--- src/rtl/adsr_envelope_pkg.sv ---
// Shared constants and state encoding for the ADSR envelope generator.
package adsr_envelope_pkg;

    localparam int unsigned ENV_WIDTH   = 16;
    localparam int unsigned SYNTH_WIDTH = 16;

    localparam logic [ENV_WIDTH-1:0] ENV_MAX = '1;

    typedef enum logic [2:0] {
        ST_IDLE    = 3'd0,
        ST_ATTACK  = 3'd1,
        ST_DECAY   = 3'd2,
        ST_SUSTAIN = 3'd3,
        ST_RELEASE = 3'd4
    } env_state_t;

endpackage : adsr_envelope_pkg

--- src/rtl/adsr_envelope.sv ---
// ADSR envelope generator: tick-driven level FSM plus one registered
// multiply stage that scales the oscillator sample by the current level.
module adsr_envelope
    import adsr_envelope_pkg::*;
(
    input  logic                          clk_in,
    input  logic                          rst_in,
    input  logic                          sample_valid_in,
    input  logic signed [SYNTH_WIDTH-1:0] synth_in,
    input  logic                          gate_in,
    input  logic        [ENV_WIDTH-1:0]   attack_step_in,
    input  logic        [ENV_WIDTH-1:0]   decay_step_in,
    input  logic        [ENV_WIDTH-1:0]   sustain_level_in,
    input  logic        [ENV_WIDTH-1:0]   release_step_in,
    output logic signed [SYNTH_WIDTH-1:0] audio_out,
    output logic                          audio_valid_out,
    output logic        [ENV_WIDTH-1:0]   env_out,
    output logic        [2:0]             state_out
);

    env_state_t                    state_q, state_d;
    logic        [ENV_WIDTH-1:0]   env_q, env_d;
    logic                          gate_prev_q, gate_prev_d;
    logic signed [SYNTH_WIDTH-1:0] audio_q, audio_d;
    logic                          audio_valid_q, audio_valid_d;

    logic                                rise;
    logic        [ENV_WIDTH:0]           attack_sum;
    logic        [ENV_WIDTH-1:0]         decay_room;
    logic signed [SYNTH_WIDTH+ENV_WIDTH:0] product;
    logic signed [SYNTH_WIDTH+ENV_WIDTH:0] product_shr;

    // State register
    always_ff @(posedge clk_in or posedge rst_in) begin
        if (rst_in) begin
            state_q     <= ST_IDLE;
            env_q       <= '0;
            gate_prev_q <= 1'b0;
        end else begin
            state_q     <= state_d;
            env_q       <= env_d;
            gate_prev_q <= gate_prev_d;
        end
    end

    // Next-state and level computation
    always_comb begin
        state_d     = state_q;
        env_d       = env_q;
        gate_prev_d = gate_prev_q;
        rise        = gate_in & ~gate_prev_q;
        attack_sum  = {1'b0, env_q} + {1'b0, attack_step_in};
        decay_room  = env_q - sustain_level_in;

        if (sample_valid_in) begin
            gate_prev_d = gate_in;
            // Retrigger keeps the current level so a re-gate in RELEASE ramps from there.
            if (rise) begin
                state_d = ST_ATTACK;
            end else if (!gate_in && (state_q == ST_ATTACK || state_q == ST_DECAY ||
                                      state_q == ST_SUSTAIN)) begin
                state_d = ST_RELEASE;
            end else begin
                unique case (state_q)
                    ST_IDLE: begin
                        env_d = '0;
                    end
                    ST_ATTACK: begin
                        if (attack_sum >= {1'b0, ENV_MAX}) begin
                            env_d   = ENV_MAX;
                            state_d = ST_DECAY;
                        end else begin
                            env_d = attack_sum[ENV_WIDTH-1:0];
                        end
                    end
                    ST_DECAY: begin
                        if (env_q <= sustain_level_in || decay_step_in >= decay_room) begin
                            env_d   = sustain_level_in;
                            state_d = ST_SUSTAIN;
                        end else begin
                            env_d = env_q - decay_step_in;
                        end
                    end
                    ST_SUSTAIN: begin
                        env_d = sustain_level_in;
                    end
                    ST_RELEASE: begin
                        if (release_step_in >= env_q) begin
                            env_d   = '0;
                            state_d = ST_IDLE;
                        end else begin
                            env_d = env_q - release_step_in;
                        end
                    end
                    default: begin
                        env_d   = '0;
                        state_d = ST_IDLE;
                    end
                endcase
            end
        end
    end

    // Scaling stage uses the pre-update level of the same tick
    always_comb begin
        product       = synth_in * $signed({1'b0, env_q});
        product_shr   = product >>> ENV_WIDTH;
        audio_d       = audio_q;
        audio_valid_d = sample_valid_in;
        if (sample_valid_in) begin
            audio_d = $signed(product_shr[SYNTH_WIDTH-1:0]);
        end
    end

    always_ff @(posedge clk_in or posedge rst_in) begin
        if (rst_in) begin
            audio_q       <= '0;
            audio_valid_q <= 1'b0;
        end else begin
            audio_q       <= audio_d;
            audio_valid_q <= audio_valid_d;
        end
    end

    // Outputs
    always_comb begin
        audio_out       = audio_q;
        audio_valid_out = audio_valid_q;
        env_out         = env_q;
        state_out       = state_q;
    end

endmodule : adsr_envelope

--- config.mk ---
export PLATFORM = asap7
export DESIGN_NAME = adsr_envelope
export DESIGN_NICKNAME = d
export VERILOG_FILES = /design/src/rtl/adsr_envelope_pkg.sv /design/src/rtl/adsr_envelope.sv
export SDC_FILE = /design/constraint.sdc
export NUM_CORES = 1
export LEC_CHECK = 0
export BUFFER_PORTS_ARGS = -buffer_cell BUFx2_ASAP7_75t_R
export CAP_MARGIN = 20
export CORE_ASPECT_RATIO = 0.8
export CORE_MARGIN = 1
export CORE_UTILIZATION = 37
export CORNER = BC
export DETAILED_ROUTE_END_ITERATION = 12
export HOLD_SLACK_MARGIN = 5.0
export PLACE_DENSITY_LB_ADDON = 0.15
export SKIP_CTS_REPAIR_TIMING = 1
export SLEW_MARGIN = 20
export SYNTH_ARGS = -nofsm -noshare
export SYNTH_HDL_FRONTEND = slang
export SYNTH_SLANG_ARGS = --single-unit
export TNS_END_PERCENT = 5
--- constraint.sdc ---
# times in ps, capacitances in fF
create_clock -name clk_in -period 970 [get_ports clk_in]
set_input_delay 194 -clock clk_in [delete_from_list [all_inputs] [get_ports clk_in]]
set_output_delay 194 -clock clk_in [all_outputs]
set_load 2 [all_outputs]
==> qor.json, run 1 <==
{
  "grt_max_degree": {"value": 38},
  "fin_cells": {"value": 2115},
  "setup-violations-final": {"value": 0},
  "synth.distinct_cells": {"value": 44},
  "port-buffer-count": {"value": 119},
  "setup_tns": {"value": 0, "unit": "ps"},
  "h-tree-depth": {"value": 2},
  "post_route_utilization": {"value": 39.3, "unit": "%"},
  "chipWidth": {"value": 28.3, "unit": "um"},
  "place_hpwl": {"value": 4.35, "unit": "mm"},
  "final_antenna_net_count": {"value": 0},
  "grt_pass1_vias": {"value": 14400},
  "worst_path_largest_cell_delay": {"value": 99, "unit": "ps"},
  "synthFlopType": {"value": "DFFASRHQNx1_ASAP7_75t_R"},
  "design.die.area": {"value": 652, "unit": "sq um"},
  "dieHeight": {"value": 23.0, "unit": "um"},
  "max-cap-violations": {"value": 0},
  "ctsRootBufferMaster": {"value": "BUFx8_ASAP7_75t_R"},
  "fill_cells": {"value": 2971},
  "crit_chain": {"value": "INVx1, AND2x2, FAx1, OR3x1, NOR2x1, FAx1, INVx1, AND2x2, FAx1, INVx1, AND4x1, OAI21x1, NAND2x1, AO211x2, AO31x2, AO221x1, AO32x1, AND3x1, OR4x1, OA211x2"},
  "worst_hold_path_type": {"value": "reg2reg"},
  "layout.cells.most_common_list": {"value": "406 x INVx1_ASAP7_75t_R, 265 x AND2x2_ASAP7_75t_R, 202 x FAx1_ASAP7_75t_R"},
  "yosysSeqAreaShare": {"value": 6.85, "unit": "%"},
  "critPathArrivalTime": {"value": 826, "unit": "ps"},
  "post-route-period-util": {"value": 82.2, "unit": "%"},
  "final_common_cell": {"value": "INVx1_ASAP7_75t_R"},
  "worstSetupStartpointType": {"value": "register"},
  "worstSkewPairLatency": {"value": 41, "unit": "ps"},
  "post-place-ws": {"value": 137, "unit": "ps"},
  "routed_wl": {"value": 5.35, "unit": "mm"},
  "design.portCount": {"value": 120},
  "status": {"value": "completed"},
  "timing.critical_path.to_type": {"value": "register"},
  "crit_buf_inv": {"value": 3},
  "register_bit_count_reported_by_yosys": {"value": 37},
  "critical_path.top_delay_family": {"value": "adder cells"},
  "antenna_cells": {"value": 0},
  "row_count": {"value": 77},
  "nNetsFinal": {"value": 2207},
  "worst_slack": {"value": 173, "unit": "ps"},
  "clkSinkCount": {"value": 37},
  "synthCells": {"value": 1853},
  "overflow": {"value": 0},
  "wire_per_inst": {"value": 2.53, "unit": "um"},
  "grt_setup_unrepaired": {"value": "no"},
  "grt_pass1_wl": {"value": 8.12, "unit": "mm"},
  "synth_async_sr_flop_share": {"value": 100, "unit": "%"},
  "post_route_cells_drive_above_1_share": {"value": 42.2, "unit": "%"},
  "timing.clock.skew": {"value": 3.59, "unit": "ps"},
  "timing_worst_setup_path_type": {"value": "reg2reg"},
  "tritoncts.num_buffers": {"value": 5},
  "critPathSlowestCell": {"value": "DFFASRHQNx1_ASAP7_75t_R"},
  "synthesis_warnings": {"value": 1},
  "syn_area": {"value": 205, "unit": "sq um"},
  "achievable-frequency": {"value": 1.25, "unit": "GHz"},
  "detailroute.via_count": {"value": 15600},
  "dr.first_iter.drc_count": {"value": 337},
  "starting_density_of_the_core": {"value": 37.6, "unit": "%"},
  "coreArea": {"value": 546, "unit": "sq um"},
  "pre_antenna_drt_iters": {"value": 4},
  "place_inst": {"value": 2107},
  "setup.reg_to_reg.worst_slack": {"value": 173, "unit": "ps"},
  "clockBufferDepth": {"value": 2},
  "slew_headroom": {"value": 40.7, "unit": "%"},
  "tightest_slew": {"value": 190, "unit": "ps"},
  "maxSlewViolCount": {"value": 0},
  "tritoncts": {"value": "built"},
  "finalWorstPathRequiredPeriod": {"value": 797, "unit": "ps"},
  "route.detailed.vias_per_inst": {"value": 7.37},
  "post_synth.cell_area_avg": {"value": 0.111, "unit": "sq um"},
  "place.gp.congestion": {"value": 0.595},
  "clk_transition_reported_paths": {"value": 17, "unit": "ps"},
  "hold_violation_total_from_the_final_report": {"value": 0},
  "area.growth.synth_to_final": {"value": 4.77, "unit": "%"},
  "ys_top_cells_by_area": {"value": "FAx1_ASAP7_75t_R 20%, AND2x2_ASAP7_75t_R 11%, INVx1_ASAP7_75t_R 8.7%, XNOR2x2_ASAP7_75t_R 7.8%, DFFASRHQNx1_ASAP7_75t_R 6.8%"},
  "synth_top_area_share": {"value": 20.1, "unit": "%"},
  "dominant_cell_type_by_area_after_synthesis": {"value": "FAx1_ASAP7_75t_R"},
  "grtUsageTotal": {"value": 9.88, "unit": "%"},
  "crit_required": {"value": 999, "unit": "ps"},
  "detail_route.drc_violations": {"value": 0},
  "crit_path_max_fanout": {"value": 18}
}
==> cell usage after synthesis (34+ instances only) <==
library cell             number
MAJx2_ASAP7_75t_R            68
AND2x2_ASAP7_75t_R          265
FAx1_ASAP7_75t_R            202
INVx1_ASAP7_75t_R           406
XOR2x2_ASAP7_75t_R           78
AND3x1_ASAP7_75t_R           55
NAND2x1_ASAP7_75t_R          60
OA21x2_ASAP7_75t_R           69
DFFASRHQNx1_ASAP7_75t_R      37
XNOR2x2_ASAP7_75t_R         100
OR3x1_ASAP7_75t_R            34
AO21x1_ASAP7_75t_R           70
BUFx2_ASAP7_75t_R            95
NOR2x1_ASAP7_75t_R           56
OR2x2_ASAP7_75t_R            36
==> flip-flops by register name, summed over array words and instances, names as in the netlist <==
register and count:
state_out 3, audio_valid_out 1, audio_out 16, gate_prev_q 1, env_out 16
==> layer usage <==
layer / global-route usage [%] / wire length (um) / vias up
M7: 0 / 0 / -
M6: 0 / 0 / 0
M5: 1.04 / 82 / 0
M4: 2.53 / 555 / 86
M3: 18.2 / 2410 / 907
M2: 26.5 / 2300 / 9133
M1: - / - / 5454
==> worst register-to-register path, stage by stage (launching register included) <==
cell and delay [ps]:
DFFASRHQNx1_ASAP7_75t_R 99, INVx1_ASAP7_75t_R 86, AND2x2_ASAP7_75t_R 43, FAx1_ASAP7_75t_R 60, OR3x1_ASAP7_75t_R 39, NOR2x1_ASAP7_75t_R 15
FAx1_ASAP7_75t_R 92, INVx1_ASAP7_75t_R 32, AND2x2_ASAP7_75t_R 21, FAx1_ASAP7_75t_R 58, INVx1_ASAP7_75t_R 19, AND4x1_ASAP7_75t_R 25
OAI21x1_ASAP7_75t_R 9, NAND2x1_ASAP7_75t_R 15, AO211x2_ASAP7_75t_R 24, AO31x2_ASAP7_75t_R 22, AO221x1_ASAP7_75t_R 31, AO32x1_ASAP7_75t_R 28
AND3x1_ASAP7_75t_R 31, OR4x1_ASAP7_75t_R 17, OA211x2_ASAP7_75t_R 19
==> cell type report <==
class,count,area [sq um],area share [%]
multi-input cells,1299,164,76.6
inverters,407,17.8,8.30
flip-flops and latches,37,14.0,6.53
repair buffers,134,9.99,4.65
well taps,193,5.63,2.62
tie cells,37,1.62,0.754
clock buffers,5,0.875,0.407
clock inverters,3,0.248,0.115
==> worst paths after layout <==
kind,from,end,cells after the start
worst max-delay path,env_out[1]$_DFFE_PP0P_,audio_out[15]$_DFFE_PP0P_,20
worst min-delay path,audio_out[4]$_DFFE_PP0P_,audio_out[4]$_DFFE_PP0P_,2
worst max register to register,env_out[1]$_DFFE_PP0P_,audio_out[15]$_DFFE_PP0P_,20
worst min register to register,audio_out[4]$_DFFE_PP0P_,audio_out[4]$_DFFE_PP0P_,2
max in group asynchronous,rst_in,audio_out[0]$_DFFE_PP0P_,3
min in group asynchronous,rst_in,state_out[1]$_DFFE_PP0P_,3
==> metrics by stage <==
stage / hold slack, ps / cell area, sq um
2_1_floorplan: 44.9 / 206
3_3_place_gp: 47.1 / 214
3_5_place_dp: 47.2 / 214
4_1_cts: 47.5 / 215
5_1_grt: 48.6 / 215
6_report: 47.2 / 215
==> cells by family after synthesis <==
group | after synthesis | share of synthesized area (%)
adder cells (fa/ha/maj) | 270 | 24.5
XOR/XNOR | 181 | 14.2
flip-flops | 37 | 6.85
AO/OA/AOI/OAI | 301 | 17.6
other | 1 | 0.0213
buffers and inverters | 516 | 12.9
AND/OR/NAND/NOR | 547 | 24.0
Power of run 1 is left out: the tool's default activity adds up to more than one toggle a clock period on the data nets, which glitch-free logic cannot reach.
==> run 2: changes to the inputs <==
clock period = 820 ps   (was 970 ps; I/O delays follow)
==> qor.json, run 2 (synthesis gave the netlist of run 1 again) <==
{
  "critPathSlowestCell": {"value": "FAx1_ASAP7_75t_R", "change": "was DFFASRHQNx1_ASAP7_75t_R"},
  "worst_r2r_startpoint": {"value": "env_out[5]$_DFFE_PP0P_", "change": "was env_out[1]$_DFFE_PP0P_"},
  "post-route-period-util": {"value": 93.0, "unit": "%"},
  "worst_slack": {"value": 57.7, "unit": "ps", "change": "was 173 ps"},
  "design.portCount": {"value": 120, "change": "unchanged"},
  "tritoncts.num_buffers": {"value": 5, "change": "unchanged"},
  "grt_pass1_wl": {"value": 8.21, "unit": "mm", "change": "was 8.12 mm"},
  "grt_setup_unrepaired": {"value": "no", "change": "unchanged"},
  "chipWidth": {"value": 28.3, "unit": "um", "change": "unchanged"},
  "post-place-ws": {"value": 23.8, "unit": "ps", "change": "was 137 ps"},
  "critical-path-top-cell-by-count": {"value": "FAx1_ASAP7_75t_R"},
  "worst_path_largest_cell_delay": {"value": 99, "unit": "ps", "change": "about the same"},
  "port-buffer-count": {"value": 119, "change": "unchanged"},
  "crit_path_max_fanout": {"value": 23, "change": "was 18"},
  "hold_path_depth": {"value": 2, "change": "unchanged"},
  "post_route_cells_drive_above_1_share": {"value": 42.7, "unit": "%", "change": "was 42.2%"},
  "place.gp.congestion": {"value": 0.595, "change": "about the same"},
  "worst_hold_path_type": {"value": "reg2reg", "change": "unchanged"},
  "fill_cells": {"value": 2958, "change": "was 2,971"},
  "timing.critical_path.to_type": {"value": "register", "change": "unchanged"},
  "worstSetupStartpointType": {"value": "input port", "change": "was register"},
  "multi_input_comb_area": {"value": 164, "unit": "sq um", "change": "unchanged"},
  "min_from": {"value": "audio_out[12]$_DFFE_PP0P_", "change": "was audio_out[4]$_DFFE_PP0P_"},
  "grtUsageTotal": {"value": 10.0, "unit": "%", "change": "was 9.88%"},
  "detail_route.drc_violations": {"value": 0, "change": "unchanged"},
  "h-tree-depth": {"value": 2, "change": "unchanged"},
  "layout.cells.most_common_list": {"value": "406 x INVx1_ASAP7_75t_R, 265 x AND2x2_ASAP7_75t_R, 202 x FAx1_ASAP7_75t_R", "change": "unchanged"},
  "dr.first_iter.drc_count": {"value": 485, "change": "was 337"},
  "wire_per_inst": {"value": 2.54, "unit": "um", "change": "was 2.53 um"},
  "fin_cells": {"value": 2130, "change": "was 2,115"},
  "antenna_cells": {"value": 0, "change": "unchanged"},
  "final_antenna_net_count": {"value": 0, "change": "unchanged"},
  "clk_transition_reported_paths": {"value": 16, "unit": "ps", "change": "was 17 ps"},
  "max-cap-violations": {"value": 0, "change": "unchanged"},
  "detailroute.via_count": {"value": 15800, "change": "was 15,600"},
  "pre_antenna_drt_iters": {"value": 4, "change": "unchanged"},
  "post_route_utilization": {"value": 39.6, "unit": "%", "change": "was 39.3%"},
  "crit_required": {"value": 848, "unit": "ps", "change": "was 999 ps"},
  "final_common_cell": {"value": "INVx1_ASAP7_75t_R", "change": "unchanged"},
  "tritoncts": {"value": "built", "change": "unchanged"},
  "routed_wl": {"value": 5.41, "unit": "mm", "change": "was 5.35 mm"},
  "timing_worst_setup_path_type": {"value": "in2reg", "change": "was reg2reg"},
  "reg2reg_depth": {"value": 22, "change": "was 20"},
  "clockBufferDepth": {"value": 2, "change": "unchanged"},
  "dieHeight": {"value": 23.0, "unit": "um", "change": "unchanged"},
  "timing.clock.skew": {"value": 2.89, "unit": "ps", "change": "was 3.59 ps"},
  "status": {"value": "completed", "change": "unchanged"},
  "place_inst": {"value": 2122, "change": "was 2,107"},
  "ctsRootBufferMaster": {"value": "BUFx8_ASAP7_75t_R", "change": "unchanged"},
  "place_hpwl": {"value": 4.43, "unit": "mm", "change": "was 4.35 mm"},
  "route.detailed.vias_per_inst": {"value": 7.40, "change": "was 7.37"},
  "overflow": {"value": 0, "change": "unchanged"},
  "finalWorstPathRequiredPeriod": {"value": 762, "unit": "ps"},
  "hold_violation_total_from_the_final_report": {"value": 0, "change": "unchanged"},
  "achievable-frequency": {"value": 1.31, "unit": "GHz"},
  "setup.reg_to_reg.worst_slack": {"value": 84, "unit": "ps", "change": "was 173 ps"},
  "starting_density_of_the_core": {"value": 37.6, "unit": "%", "change": "unchanged"},
  "holdPathEnd": {"value": "audio_out[12]$_DFFE_PP0P_", "change": "was audio_out[4]$_DFFE_PP0P_"},
  "nNetsFinal": {"value": 2222, "change": "was 2,207"},
  "setup-violations-final": {"value": 0, "change": "unchanged"},
  "register_area": {"value": 14.0, "unit": "sq um", "change": "unchanged"},
  "critPathArrivalTime": {"value": 790, "unit": "ps", "change": "was 826 ps"},
  "maxSlewViolCount": {"value": 0, "change": "unchanged"},
  "worstSkewPairLatency": {"value": 41, "unit": "ps", "change": "about the same"},
  "r2r_end": {"value": "audio_out[15]$_DFFE_PP0P_", "change": "unchanged"},
  "row_count": {"value": 77, "change": "unchanged"},
  "setup_tns": {"value": 0, "unit": "ps", "change": "unchanged"},
  "clkSinkCount": {"value": 37, "change": "unchanged"},
  "design.die.area": {"value": 652, "unit": "sq um", "change": "unchanged"},
  "tightest_slew": {"value": 188, "unit": "ps", "change": "was 190 ps"},
  "grt_max_degree": {"value": 38, "change": "unchanged"},
  "crit_chain": {"value": "BUFx2, AND2x2, FAx1, INVx1, FAx1, INVx1, AND2x2, FAx1, XOR2x2, FAx1, INVx1, AND4x1, OAI21x1, NAND2x1, AO211x2, AO31x2, AO221x1, AO32x1, AND3x1, OR4x1, OA211x2", "change": "was INVx1, AND2x2, FAx1, OR3x1, NOR2x1, FAx1, INVx1, AND2x2, FAx1, INVx1, AND4x1, OAI21x1, NAND2x1, AO211x2, AO31x2, AO221x1, AO32x1, AND3x1, OR4x1, OA211x2"},
  "area.growth.synth_to_final": {"value": 5.42, "unit": "%", "change": "was 4.77%"},
  "grt_pass1_vias": {"value": 14500, "change": "was 14,400"},
  "coreArea": {"value": 546, "unit": "sq um", "change": "unchanged"},
  "slew_headroom": {"value": 41.2, "unit": "%", "change": "was 40.7%"}
}
==> run 2: cell count changes in the layout (fill, tap and decap cells not counted) <==
| cell | change |
|---|---|
| BUFx3_ASAP7_75t_R | +15 |
==> run 2: how the worst max path moves through the flow <==
| stage | start | end |
|---|---|---|
| after floorplan | synth_in[3] | audio_out[15]$_DFFE_PP0P_ |
| after global placement | synth_in[5] | audio_out[15]$_DFFE_PP0P_ |
| after detailed placement | synth_in[5] | audio_out[15]$_DFFE_PP0P_ |
| after CTS | synth_in[5] | audio_out[15]$_DFFE_PP0P_ |
| after global routing | synth_in[5] | audio_out[15]$_DFFE_PP0P_ |
| final | synth_in[5] | audio_out[15]$_DFFE_PP0P_ |
==> run 2: critical path: cells and delay by family <==
family,cells,cell delay (ps)
AOI/OAI and AO/OA,6,125
xor gates and xnor gates,1,34
adders and majority gates,4,230
and+or+nand+nor,6,132
buffers and inverters,4,95
==> run 2: area by class of cell <==
cell class / count / share of cell area (%)
Timing Repair Buffer: 149 / 5.23
Multi-Input combinational cell: 1299 / 76.2
Tap cell: 193 / 2.61
Clock buffer: 5 / 0.405
Clock inverter: 3 / 0.115
Inverter: 407 / 8.25
Tie cell: 37 / 0.749
Sequential cell: 37 / 6.49
==> run 2: per-layer routing <==
| layer | wire, um | GRT usage (%) | up-vias |
|---|---|---|---|
| M6 | 0 | 0 | 0 |
| M1 | - | - | 5483 |
| M4 | 610 | 2.70 | 82 |
| M2 | 2310 | 27.2 | 9229 |
| M7 | 0 | 0 | - |
| M5 | 76 | 1.02 | 0 |
| M3 | 2420 | 18.1 | 972 |
==> run 2: stage by stage <==
step / hold slack [ps] / area (sq um)
global route: 48.6 / 216
CTS: 47.8 / 216
detailed placement: 47.5 / 215
finish: 47.4 / 216
floorplan: 44.9 / 206
global placement: 46.8 / 215
Power of run 2 is left out for the same reason.
==> run 3: changes to the inputs <==
CELL_PAD_IN_SITES_DETAIL_PLACEMENT = 1   (was not set)
CELL_PAD_IN_SITES_GLOBAL_PLACEMENT = 1   (was not set)
==> qor.json, run 3 (synthesis gave the netlist of run 1 again) <==
{
  "status": {"value": "completed", "change": "unchanged"},
  "h-tree-depth": {"value": 2, "change": "unchanged"},
  "coreArea": {"value": 546, "unit": "sq um", "change": "unchanged"},
  "timing.critical_path.to_type": {"value": "register", "change": "unchanged"},
  "place.gp.congestion": {"value": 0.584, "change": "was 0.595"},
  "crit_required": {"value": 847, "unit": "ps", "change": "was 848 ps"},
  "post_route_cells_drive_above_1_share": {"value": 42.9, "unit": "%", "change": "was 42.7%"},
  "clockBufferDepth": {"value": 2, "change": "unchanged"},
  "final_antenna_net_count": {"value": 0, "change": "unchanged"},
  "achievable-frequency": {"value": 1.30, "unit": "GHz", "change": "was 1.31 GHz"},
  "finalWorstPathRequiredPeriod": {"value": 770, "unit": "ps", "change": "was 762 ps"},
  "grt_pass1_wl": {"value": 8.52, "unit": "mm", "change": "was 8.21 mm"},
  "grt_pass1_vias": {"value": 15100, "change": "was 14,500"},
  "routed_wl": {"value": 5.64, "unit": "mm", "change": "was 5.41 mm"},
  "design.portCount": {"value": 120, "change": "unchanged"},
  "area.growth.synth_to_final": {"value": 5.67, "unit": "%", "change": "was 5.42%"},
  "post-route-period-util": {"value": 93.9, "unit": "%", "change": "was 93.0%"},
  "detail_route.drc_violations": {"value": 0, "change": "unchanged"},
  "overflow": {"value": 0, "change": "unchanged"},
  "clkSinkCount": {"value": 37, "change": "unchanged"},
  "max-cap-violations": {"value": 0, "change": "unchanged"},
  "critPathArrivalTime": {"value": 797, "unit": "ps", "change": "was 790 ps"},
  "starting_density_of_the_core": {"value": 37.6, "unit": "%", "change": "unchanged"},
  "wire_per_inst": {"value": 2.64, "unit": "um", "change": "was 2.54 um"},
  "maxSlewViolCount": {"value": 0, "change": "unchanged"},
  "timing.clock.skew": {"value": 3.25, "unit": "ps", "change": "was 2.89 ps"},
  "nNetsFinal": {"value": 2228, "change": "was 2,222"},
  "grt_max_degree": {"value": 38, "change": "unchanged"},
  "route.detailed.vias_per_inst": {"value": 7.43, "change": "was 7.40"},
  "ctsRootBufferMaster": {"value": "BUFx8_ASAP7_75t_R", "change": "unchanged"},
  "row_count": {"value": 77, "change": "unchanged"},
  "setup_tns": {"value": 0, "unit": "ps", "change": "unchanged"},
  "slew_headroom": {"value": 40.9, "unit": "%", "change": "was 41.2%"},
  "min_from": {"value": "audio_out[4]$_DFFE_PP0P_", "change": "was audio_out[12]$_DFFE_PP0P_"},
  "design.die.area": {"value": 652, "unit": "sq um", "change": "unchanged"},
  "dr.first_iter.drc_count": {"value": 338, "change": "was 485"},
  "setup.reg_to_reg.worst_slack": {"value": 126, "unit": "ps", "change": "was 84 ps"},
  "antenna_cells": {"value": 0, "change": "unchanged"},
  "crit_path_max_fanout": {"value": 16, "change": "was 23"},
  "port-buffer-count": {"value": 119, "change": "unchanged"},
  "dieHeight": {"value": 23.0, "unit": "um", "change": "unchanged"},
  "worstSkewPairLatency": {"value": 40, "unit": "ps", "change": "was 41 ps"},
  "tritoncts.num_buffers": {"value": 5, "change": "unchanged"},
  "tightest_slew": {"value": 189, "unit": "ps", "change": "was 188 ps"},
  "post_route_utilization": {"value": 39.7, "unit": "%", "change": "was 39.6%"},
  "place_hpwl": {"value": 4.67, "unit": "mm", "change": "was 4.43 mm"},
  "worst_hold_path_type": {"value": "reg2reg", "change": "unchanged"},
  "worstSetupStartpointType": {"value": "input port", "change": "unchanged"},
  "grtUsageTotal": {"value": 10.4, "unit": "%", "change": "was 10.0%"},
  "layout.cells.most_common_list": {"value": "406 x INVx1_ASAP7_75t_R, 265 x AND2x2_ASAP7_75t_R, 202 x FAx1_ASAP7_75t_R", "change": "unchanged"},
  "holdPathEnd": {"value": "audio_out[4]$_DFFE_PP0P_", "change": "was audio_out[12]$_DFFE_PP0P_"},
  "grt_setup_unrepaired": {"value": "no", "change": "unchanged"},
  "hold_path_depth": {"value": 2, "change": "unchanged"},
  "worst_r2r_startpoint": {"value": "env_out[8]$_DFFE_PP0P_", "change": "was env_out[5]$_DFFE_PP0P_"},
  "hold_violation_total_from_the_final_report": {"value": 0, "change": "unchanged"},
  "r2r_end": {"value": "audio_out[15]$_DFFE_PP0P_", "change": "unchanged"},
  "pre_antenna_drt_iters": {"value": 4, "change": "unchanged"},
  "tritoncts": {"value": "built", "change": "unchanged"},
  "final_common_cell": {"value": "INVx1_ASAP7_75t_R", "change": "unchanged"},
  "clk_transition_reported_paths": {"value": 16, "unit": "ps", "change": "about the same"},
  "reg2reg_depth": {"value": 22, "change": "unchanged"},
  "detailroute.via_count": {"value": 15900, "change": "was 15,800"},
  "chipWidth": {"value": 28.3, "unit": "um", "change": "unchanged"},
  "timing_worst_setup_path_type": {"value": "in2reg", "change": "unchanged"},
  "setup-violations-final": {"value": 0, "change": "unchanged"}
}
run 3: cell count changes in the layout (fill, tap and decap cells not counted), sizes merged:
cell,delta
BUF,+6
run 3: worst max-delay path by stage:
stage	start	end	slack, ps
6_report	synth_in[1]	audio_out[15]$_DFFE_PP0P_	50
5_1_grt	synth_in[1]	audio_out[15]$_DFFE_PP0P_	32
3_3_place_gp	synth_in[1]	audio_out[15]$_DFFE_PP0P_	28
2_1_floorplan	synth_in[3]	audio_out[15]$_DFFE_PP0P_	79
4_1_cts	synth_in[1]	audio_out[15]$_DFFE_PP0P_	55
3_5_place_dp	synth_in[1]	audio_out[15]$_DFFE_PP0P_	11
run 3: final cells by class:
| type | instances | area [sq um] |
|---|---|---|
| clock buffers | 5 | 0.875 |
| clock inverters | 3 | 0.248 |
| fillers | 3654 | 329 |
| inverters | 407 | 17.8 |
| multi-input cells | 1299 | 164 |
| flip-flops and latches | 37 | 14.0 |
| well taps | 193 | 5.63 |
| tie cells | 37 | 1.62 |
| repair buffers | 155 | 11.8 |
run 3: critical path, stage by stage:
cell                 delay, ps
BUFx2_ASAP7_75t_R           26
AND2x2_ASAP7_75t_R          25
FAx1_ASAP7_75t_R            38
INVx1_ASAP7_75t_R           17
FAx1_ASAP7_75t_R            99
INVx1_ASAP7_75t_R           29
AND2x2_ASAP7_75t_R          21
FAx1_ASAP7_75t_R            46
XOR2x2_ASAP7_75t_R          34
FAx1_ASAP7_75t_R            58
INVx1_ASAP7_75t_R           19
AND4x1_ASAP7_75t_R          25
OAI21x1_ASAP7_75t_R          9
NAND2x1_ASAP7_75t_R         12
AO211x2_ASAP7_75t_R         20
AO31x2_ASAP7_75t_R          21
AO221x1_ASAP7_75t_R         29
AO32x1_ASAP7_75t_R          28
AND3x1_ASAP7_75t_R          31
OR4x1_ASAP7_75t_R           17
OA211x2_ASAP7_75t_R         19
run 3: metrics by stage:
step	hold WS, ps	setup slack, ps	cells	cell area, sq um
3_5_place_dp	47.6	10.8	2128	215
3_3_place_gp	46.7	28.5	2128	215
2_1_floorplan	44.9	79.4	1889	206
6_report	47.3	49.9	2136	217
4_1_cts	47.8	54.6	2136	217
5_1_grt	49.6	32.0	2136	217
run 3: per-layer routing:
layer | share of wire (%) | up-vias | wire length, um | track usage [%]
M5 | 1.6 | 0 | 90 | 1.23
M1 | - | 5499 | - | -
M2 | 44 | 9487 | 2460 | 27.8
M3 | 45 | 796 | 2540 | 19.3
M4 | 9.7 | 89 | 545 | 2.38
M6 | 0 | 0 | 0 | 0
M7 | 0 | - | 0 | 0
Power of run 3 is left out for the same reason.
